$ cat config.mk
export PLATFORM = ihp-sg13g2
export DESIGN_NAME = mod_reducer
export DESIGN_NICKNAME = d
export VERILOG_FILES = /design/src/rtl/msm_pkg.sv /design/src/rtl/mod_reducer_step.sv /design/src/rtl/mod_reducer.sv
export SDC_FILE = /design/constraint.sdc
export NUM_CORES = 2
export LEC_CHECK = 0
export BUFFER_PORTS_ARGS = -buffer_cell sg13g2_buf_2
export CAP_MARGIN = 20
export CORE_UTILIZATION = 45
export CTS_BUF_LIST = sg13g2_buf_4 sg13g2_buf_8
export DETAILED_ROUTE_END_ITERATION = 10
export GPL_TIMING_DRIVEN = 0
export PLACE_DENSITY = 0.64
export SYNTH_ARGS = -nofsm -noshare
export SYNTH_HDL_FRONTEND = slang
export SYNTH_HIERARCHICAL = 1
export SYNTH_SLANG_ARGS = --single-unit
$ cat constraint.sdc
create_clock -name clk -period 3.85 [get_ports clk]
set_input_delay 0 -clock clk [delete_from_list [all_inputs] [get_ports clk]]
set_output_delay 0 -clock clk [all_outputs]
set_load 0.005 [all_outputs]
$ cat src/rtl/msm_pkg.sv
// Shared definitions for the MSM field-arithmetic path: FSM state type and default width.
package msm_pkg;

    typedef enum logic [0:0] {
        IDLE = 1'b0,
        RUN  = 1'b1
    } msm_state_e;

    localparam int MSM_DEFAULT_WIDTH = 128;

endpackage

$ cat src/rtl/mod_reducer_step.sv
// One restoring-reduction step: shift a product bit into the accumulator and
// conditionally subtract the modulus. Purely combinational.
module mod_reducer_step #(
    parameter int width = 128
) (
    input  logic [width-1:0] acc,
    input  logic             bit_in,
    input  logic [width-1:0] p,
    output logic [width-1:0] acc_next
);

    logic [width:0] t_s;
    logic [width:0] p_ext_s;

    // Since acc < p, t < 2p: one conditional subtract restores acc < p and the
    // result always fits back into width bits.
    always_comb begin
        t_s     = {acc, bit_in};
        p_ext_s = {1'b0, p};
        if (t_s >= p_ext_s) begin
            acc_next = width'(t_s - p_ext_s);
        end else begin
            acc_next = t_s[width-1:0];
        end
    end

endmodule

$ cat src/rtl/mod_reducer.sv
// Bit-serial restoring modular reducer: r = ab mod p, one product bit per cycle, MSB first.
// Optional build macro MOD_REDUCER_ZERO_SKIP_EN: finish in one cycle when ab already lies below p.
module mod_reducer
    import msm_pkg::*;
#(
    parameter int width = MSM_DEFAULT_WIDTH
) (
    input  logic               clk,
    input  logic               reset,
    input  logic [2*width-1:0] ab,
    input  logic [width-1:0]   p,
    input  logic               enable,
    output logic [width-1:0]   r,
    output logic               done
);

    localparam int CW = $clog2(2*width) + 1;
    localparam logic [CW-1:0] LAST_STEP = CW'(2*width - 1);

    msm_state_e         state_r;
    msm_state_e         state_nxt_s;
    logic [2*width-1:0] shreg_r;
    logic [width-1:0]   p_r;
    logic [width-1:0]   acc_r;
    logic [CW-1:0]      cnt_r;
    logic [width-1:0]   acc_next_s;
    logic               last_s;
    logic               skip_s;
    logic               zs_s;
    logic [width-1:0]   skip_val_s;

    mod_reducer_step #(
        .width (width)
    ) u_step (
        .acc      (acc_r),
        .bit_in   (shreg_r[2*width-1]),
        .p        (p_r),
        .acc_next (acc_next_s)
    );

    // Decide at accept time whether the serial pass can be bypassed.
    always_comb begin
`ifdef MOD_REDUCER_ZERO_SKIP_EN
        zs_s = (p != {width{1'b0}}) && (ab[2*width-1:width] == {width{1'b0}})
               && (ab[width-1:0] < p);
`else
        zs_s = 1'b0;
`endif
        skip_s = (p == {width{1'b0}}) || zs_s;
        if (zs_s) begin
            skip_val_s = ab[width-1:0];
        end else begin
            skip_val_s = {width{1'b0}};
        end
        last_s = (cnt_r == LAST_STEP);
    end

    // Next-state logic for the IDLE/RUN controller.
    always_comb begin
        state_nxt_s = state_r;
        case (state_r)
            IDLE: begin
                if (enable && !skip_s) begin
                    state_nxt_s = RUN;
                end else begin
                    state_nxt_s = IDLE;
                end
            end
            RUN: begin
                if (last_s) begin
                    state_nxt_s = IDLE;
                end else begin
                    state_nxt_s = RUN;
                end
            end
            default: state_nxt_s = IDLE;
        endcase
    end

    // FSM state register.
    always_ff @(posedge clk) begin
        if (reset) begin
            state_r <= IDLE;
        end else begin
            state_r <= state_nxt_s;
        end
    end

    // Datapath: operand capture, serial reduction and registered result/done.
    always_ff @(posedge clk) begin
        if (reset) begin
            shreg_r <= {(2*width){1'b0}};
            p_r     <= {width{1'b0}};
            acc_r   <= {width{1'b0}};
            cnt_r   <= {CW{1'b0}};
            r       <= {width{1'b0}};
            done    <= 1'b0;
        end else begin
            case (state_r)
                IDLE: begin
                    done <= 1'b0;
                    if (enable) begin
                        shreg_r <= ab;
                        p_r     <= p;
                        acc_r   <= {width{1'b0}};
                        cnt_r   <= {CW{1'b0}};
                        if (skip_s) begin
                            r    <= skip_val_s;
                            done <= 1'b1;
                        end
                    end
                end
                RUN: begin
                    acc_r   <= acc_next_s;
                    shreg_r <= {shreg_r[2*width-2:0], 1'b0};
                    cnt_r   <= cnt_r + {{(CW-1){1'b0}}, 1'b1};
                    done    <= last_s;
                    if (last_s) begin
                        r <= acc_next_s;
                    end
                end
                default: begin
                    done <= 1'b0;
                end
            endcase
        end
    end

endmodule

* Word level (Yosys, flattened, before mapping) *
Index checks and enable logic that the tools add are counted.

word-level totals
  ROM bits = 0
  latch bits = 0
  RAM bits = 0
  output and inout bits = 129
  register bits = 651
  input bits = 387
  logic and storage cells = 37
  memories kept = 0

operators by class
  add/sub/neg operators = 2
  $mul = 0
  reduce and logical (&&, ||, !) cells = 5
  bitwise operators = 1
  multiplexer cells = 17
  shift operators = 0
  $lt $le $gt $ge = 1
  eq/ne operators = 4
  divide/modulo/power cells = 0

operator list
  operator                                                                 number
  128-bit two-way mux                                                      5
  128-bit case mux with 2 select lines                                     2
  256-bit case mux with 2 select lines                                     1
  256-bit two-way mux                                                      1
  129-bit by 128-bit >= comparator with 1-bit output                       1
  128-bit zero test                                                        1
  128-bit subtractor                                                       1
  9-bit case mux with 2 select lines                                       1
  9-bit by 1-bit adder with 9-bit output, second input constant            1
  9-bit by 8-bit == test with 1-bit output, second input constant          1
  9-bit two-way mux                                                        1
  1-bit two-way mux                                                        4
  2-bit inequality test, second input constant                             2
  1-bit case mux with 2 select lines                                       2
  3-bit AND reduction                                                      1
  2-bit by 1-bit inequality test with 1-bit output, second input constant  1
  2-bit AND reduction                                                      1
  1-bit logical AND                                                        1
  1-bit zero test                                                          1
  1-bit inverter                                                           1

* Depth between registers and ports, before layout *
  depth after elaboration = 5
  depth in mapped cells = 26
  gate-level depth less buffers = 18

* Cells and area by module *
The synthesis kept the hierarchy.

modules (own cells, without submodules)
  module            cells an instance  seq. area each (um2)  times used  area an instance (um2)
  mod_reducer       3080               31891.7               1           55425.1
  mod_reducer_step  2360               0.0                   1           22859.0

* Worst setup path before layout *
Ideal clock, no wire load.

  path type = register to register
  from = register p_r[19]
  to = register r[20]
  data required time = 3.722 ns
  cell stages (with the launch flop) = 27
  path slack = 0.901 ns
  library setup time = 0.128 ns
  buffers on the path = 8
  period minus slack after synthesis = 2.949 ns
  arrival time = 2.821 ns
  cell sequence = dfrbpq_1 -> buf_8 -> xnor2_1 -> and3_1 -> buf_4 -> and4_1 -> buf_1 -> nand4_1 -> or3_2 -> and4_2 -> buf_8 -> o21ai_1 -> a21oi_2 -> a22oi_1 -> buf_4 -> a221oi_1 -> o21ai_1 -> a221oi_1 -> o21ai_1 -> a21oi_2 -> buf_8 -> buf_16 -> buf_16 -> nor2b_2 -> xor2_1 -> nand3_1 -> o21ai_1

on the way
  word-level cells in the longest chain between the ends = 4
  elaborated cells on any way between the ends = 5
  those cells by class = add/sub (1); order compare (1); mux (3)

RTL lines
  what                                                                                      line                                            text
  start: declaration                                                                        mod_reducer.sv:23                               logic [width-1:0] p_r;
  start signal: assignment                                                                  mod_reducer.sv:93                               p_r <= {width{1'b0}};
  start signal: assignment                                                                  mod_reducer.sv:104                              p_r <= p;
  128-bit subtractor or 129-bit by 128-bit >= comparator with 1-bit output (tied branches)  mod_reducer_step.sv:21, mod_reducer_step.sv:20
  128-bit two-way mux (*)                                                                   mod_reducer_step.sv:20                          if (t_s >= p_ext_s) begin
  net acc_next_s[20]                                                                        mod_reducer.sv:26                               logic [width-1:0] acc_next_s;
  128-bit two-way mux (*)                                                                   mod_reducer.sv:118                              if (last_s) begin
  128-bit case mux with 2 select lines (*)                                                  mod_reducer.sv:99                               case (state_r)
  end signal: assignment                                                                    mod_reducer.sv:96                               r <= {width{1'b0}};
  end signal: assignment                                                                    mod_reducer.sv:108                              r <= skip_val_s;
  end signal: assignment                                                                    mod_reducer.sv:119                              r <= acc_next_s;
  end: declaration                                                                          mod_reducer.sv:13                               output logic [width-1:0] r,

The timed path passes the listed nets; every way through them passes the cells marked *. The select of a mux whose other input is x is not followed.
A chain may end at the register's enable or synchronous reset.

* Final worst setup path *
  from = register acc_r[50]
  to = register r[116]

on the way
  word-level cells in the longest chain between the ends = 4
  elaborated cells on any way between the ends = 5
  those cells by class = add/sub (1); order compare (1); mux (3)

RTL lines
  what                                                                                      line                                            text
  start: declaration                                                                        mod_reducer.sv:24                               logic [width-1:0] acc_r;
  start signal: assignment                                                                  mod_reducer.sv:94                               acc_r <= {width{1'b0}};
  start signal: assignment                                                                  mod_reducer.sv:105                              acc_r <= {width{1'b0}};
  start signal: assignment                                                                  mod_reducer.sv:114                              acc_r <= acc_next_s;
  128-bit subtractor or 129-bit by 128-bit >= comparator with 1-bit output (tied branches)  mod_reducer_step.sv:21, mod_reducer_step.sv:20
  128-bit two-way mux (*)                                                                   mod_reducer_step.sv:20
  net acc_next_s[116]                                                                       mod_reducer.sv:26
  128-bit two-way mux (*)                                                                   mod_reducer.sv:118
  128-bit case mux with 2 select lines (*)                                                  mod_reducer.sv:99

Marked as above.

==> flow_metrics.py <==
metrics = {
    "die": {
        "taps": 0,
        "die_x_um": 452.1,
        "start_util_pct": 45.61,
        "fp.coreArea_sq_um": 171700,
        "pin_count": 516,
        "die-height_um": 452.1,
        "rows": 109,
        "die-area_sq_um": 204400,
    },
    "timing": {
        "drv_fanout": 1,
        "maxSlewHeadroom_pct": 66.08,
        "slew_viol_final": 0,
        "worstMarginPinSlew_ns": 0.8506,
        "hold_viol": 0,
        "finClkSkew_ns": 0.02213,
        "fmax_mhz": 274.9,
        "post-route-period-util_pct": 94.47,
        "final.min_clock_period_ns": 3.637,
        "rsz0062_at_grt": "no",
        "setup_viol": 0,
    },
    "run_status": {
        "violations": "max-fanout violations",
        "status": "finished with violations",
    },
    "yosys": {
        "postSynthAreaPerCell_sq_um": 14.39,
        "synth.distinct_cells": 40,
        "syn_area_sq_um": 78290,
        "synthTopCellsByArea": "dfrbpq_1 (41%), nand2_1 (9.0%), a21oi_1 (6.6%)",
        "yosys_register_bits": 651,
        "synth_top_area_share_pct": 40.74,
        "ys_top_cells_by_count": "nand2_1 (973), dfrbpq_1 (651), a21oi_1 (569), nor2_1 (417), buf_1 (413)",
        "synth_largest_area_cell": "dfrbpq_1",
        "synth_cells": 5440,
        "synth_warnings": 4,
        "ys.flop_type": "dfrbpq_1",
        "synth.most_common_cell": "nand2_1",
        "seq_area_frac_synth_pct": 40.74,
    },
    "clock_tree": {
        "ctsRootBufferMaster": "buf_8",
        "cts_buffer_depth": 3,
        "cts_buffers": 100,
        "cts_sinks": 651,
        "cts_tree": "built",
        "clk_latency_ns": 0.42,
        "cts.clk_slew.worst_paths_ns": 0.03,
        "htreeDepth": 4,
    },
    "layout": {
        "fin_util_pct": 57.82,
        "fin_cells": 7430,
        "final_nets": 7798,
        "drive_gt1_share_pct": 11.62,
        "antenna_cells": 0,
        "synthToLayoutAreaGrowth_pct": 26.79,
    },
    "placed_design": {
        "gp_congestion": 0.5754,
        "port_buffers": 513,
        "dp_cells": 6888,
        "hpwlAfterDp_mm": 171.1,
    },
    "critical_path": {
        "cpPeakStageDelay_ns": 0.21,
        "slowest_stage": "o21ai_1",
        "start_kind": "flip-flop",
        "cp.required_ns": 4.12,
        "cp.arrival_ns": 3.90,
        "setup.worst_path.class": "flip-flop to flip-flop",
        "regToRegSetupSlack_ns": 0.21,
        "cp_max_fo": 8,
        "cp-end-kind": "flip-flop",
    },
    "drt": {
        "wl_metal2_mm": 105.9,
        "avgViaCountPerCell": 5.855,
        "vias": 43500,
        "drtIter0Drc": 3006,
        "drtAntennaViolNets": 0,
        "totalWireLength_mm": 214.8,
        "wl_per_cell_um": 28.91,
        "wl_metal4_mm": 10.92,
        "dr_wl_metal3_mm": 96.98,
        "drc": 0,
        "first_pass_iters": 5,
    },
    "grt": {
        "grt_start_max_net_pins": 17,
        "overflow": 0,
        "grt_pass1_wl_mm": 313.7,
        "grt.total_usage_pct": 13.21,
        "antenna_found_initial": 2,
        "grt_pass1_vias": 43040,
    },
    "power_and_ir_drop": {
        "ir_worst_vdd_mv": 8.712,
        "p_total_mw": 15.46,
        "power_density_nw_per_um2": 155.7,
        "leakage_nw": 5083,
    },
    "run": {
        "cap_violations": 0,
    },
    "min_path": {
        "hold_class": "input pin to flip-flop",
    },
}
[stage by stage]
step	hold WS (ns)	area [sq um]	worst slack, ns	setup TNS, ns
after floorplan	0.1058	83010	0.9009	0
final	0.1577	99260	0.2129	0
after global routing	0.06864	99260	0.0001119	0
after global placement	0.1803	87660	-0.04065	-0.1214
after detailed placement	0.1833	89750	-1.220	-129.83
after CTS	0.07947	98950	0.01555	0
[routing by layer]
layer,GRT usage (%),share of wire (%)
Metal3,21.69,45
Metal5,0.2166,0.48
Metal2,31.25,49
Metal4,0.4765,5.1
[registers in the layout, summed over array words and instances (netlist names)]
| signal | cells |
|---|---|
| cnt_r | 9 |
| r | 128 |
| acc_r | 128 |
| done | 1 |
| state_r | 1 |
| shreg_r | 256 |
| p_r | 128 |
[critical path: cells and delay by family (launching register included)]
family | cells | cell delay (ns)
buffers and inverters | 12 | 1.19
xor gates and xnor gates | 1 | 0.20
AOI/OAI and AO/OA | 9 | 1.02
and+or+nand+nor | 7 | 0.91
DFF | 1 | 0.19
[kinds of logic (layout without fill, tap and decap cells)]
logic type	count (synthesis)	in the layout	share of synthesized area, %
xor+xnor	325	325	6.026
compound gates	1152	1152	14.21
simple gates	2325	2325	24.59
mux	256	256	5.933
other cells	1	651	0.009271
buf+inv	730	2070	8.494
flops	651	651	40.74
[report_power, final]
part / total, mW / switching, mW / internal (mW)
clock: 4.04 / 1.85 / 2.18
sequential: 9.52 / 0.0891 / 9.43
combinational: 1.90 / 1.03 / 0.874
[area by class of cell]
class | count | area, sq um
fill | 9547 | 72400
timing repair buffer | 1224 | 13520
inverter | 157 | 856.4
buffer | 568 | 5748
clock buffer | 114 | 2689
multi-input combinational | 4058 | 39780
sequential | 651 | 31900
clock inverter | 7 | 43.55
tie | 651 | 4725
[cells in the final DEF, fill, tap and decap left out, drive strengths merged]
cell	instances
a21oi	571
dlygate4sd3	387
nor2b	138
or4	8
nand3	308
inv	164
nand3b	31
a221oi	45
nand2b	121
or3	23
and4	13
mux2	256
nand2	973
nand4	39
xnor2	181
a21o	45
xor2	144
nor2	445
a22oi	144
tiehi	651
dfrbpq	651
nor3	70
o21ai	347
nor4	67
and2	36
or2	37
buf	1519
and3	16
[timing repair]
action / in CTS / in global routing
resized for setup: 14 / 25
hold buffers: 387 / 0
endpoints found under the setup margin: 243 / 208
endpoints found under the hold margin: 386 / 0
pin swaps: 17 / 39
setup buffers: 9 / 30
cloned: 0 / 0
[path summary, 6_finish.rpt]
check                                  from           to  cells after the start
worst min register to register  shreg_r[21]  shreg_r[22]                      2
worst max register to register    acc_r[50]       r[116]                     29
worst min-delay path                  p[91]      p_r[91]                      4
worst max-delay path              acc_r[50]       r[116]                     29
Note: power is estimated with default switching activity, not from simulation.
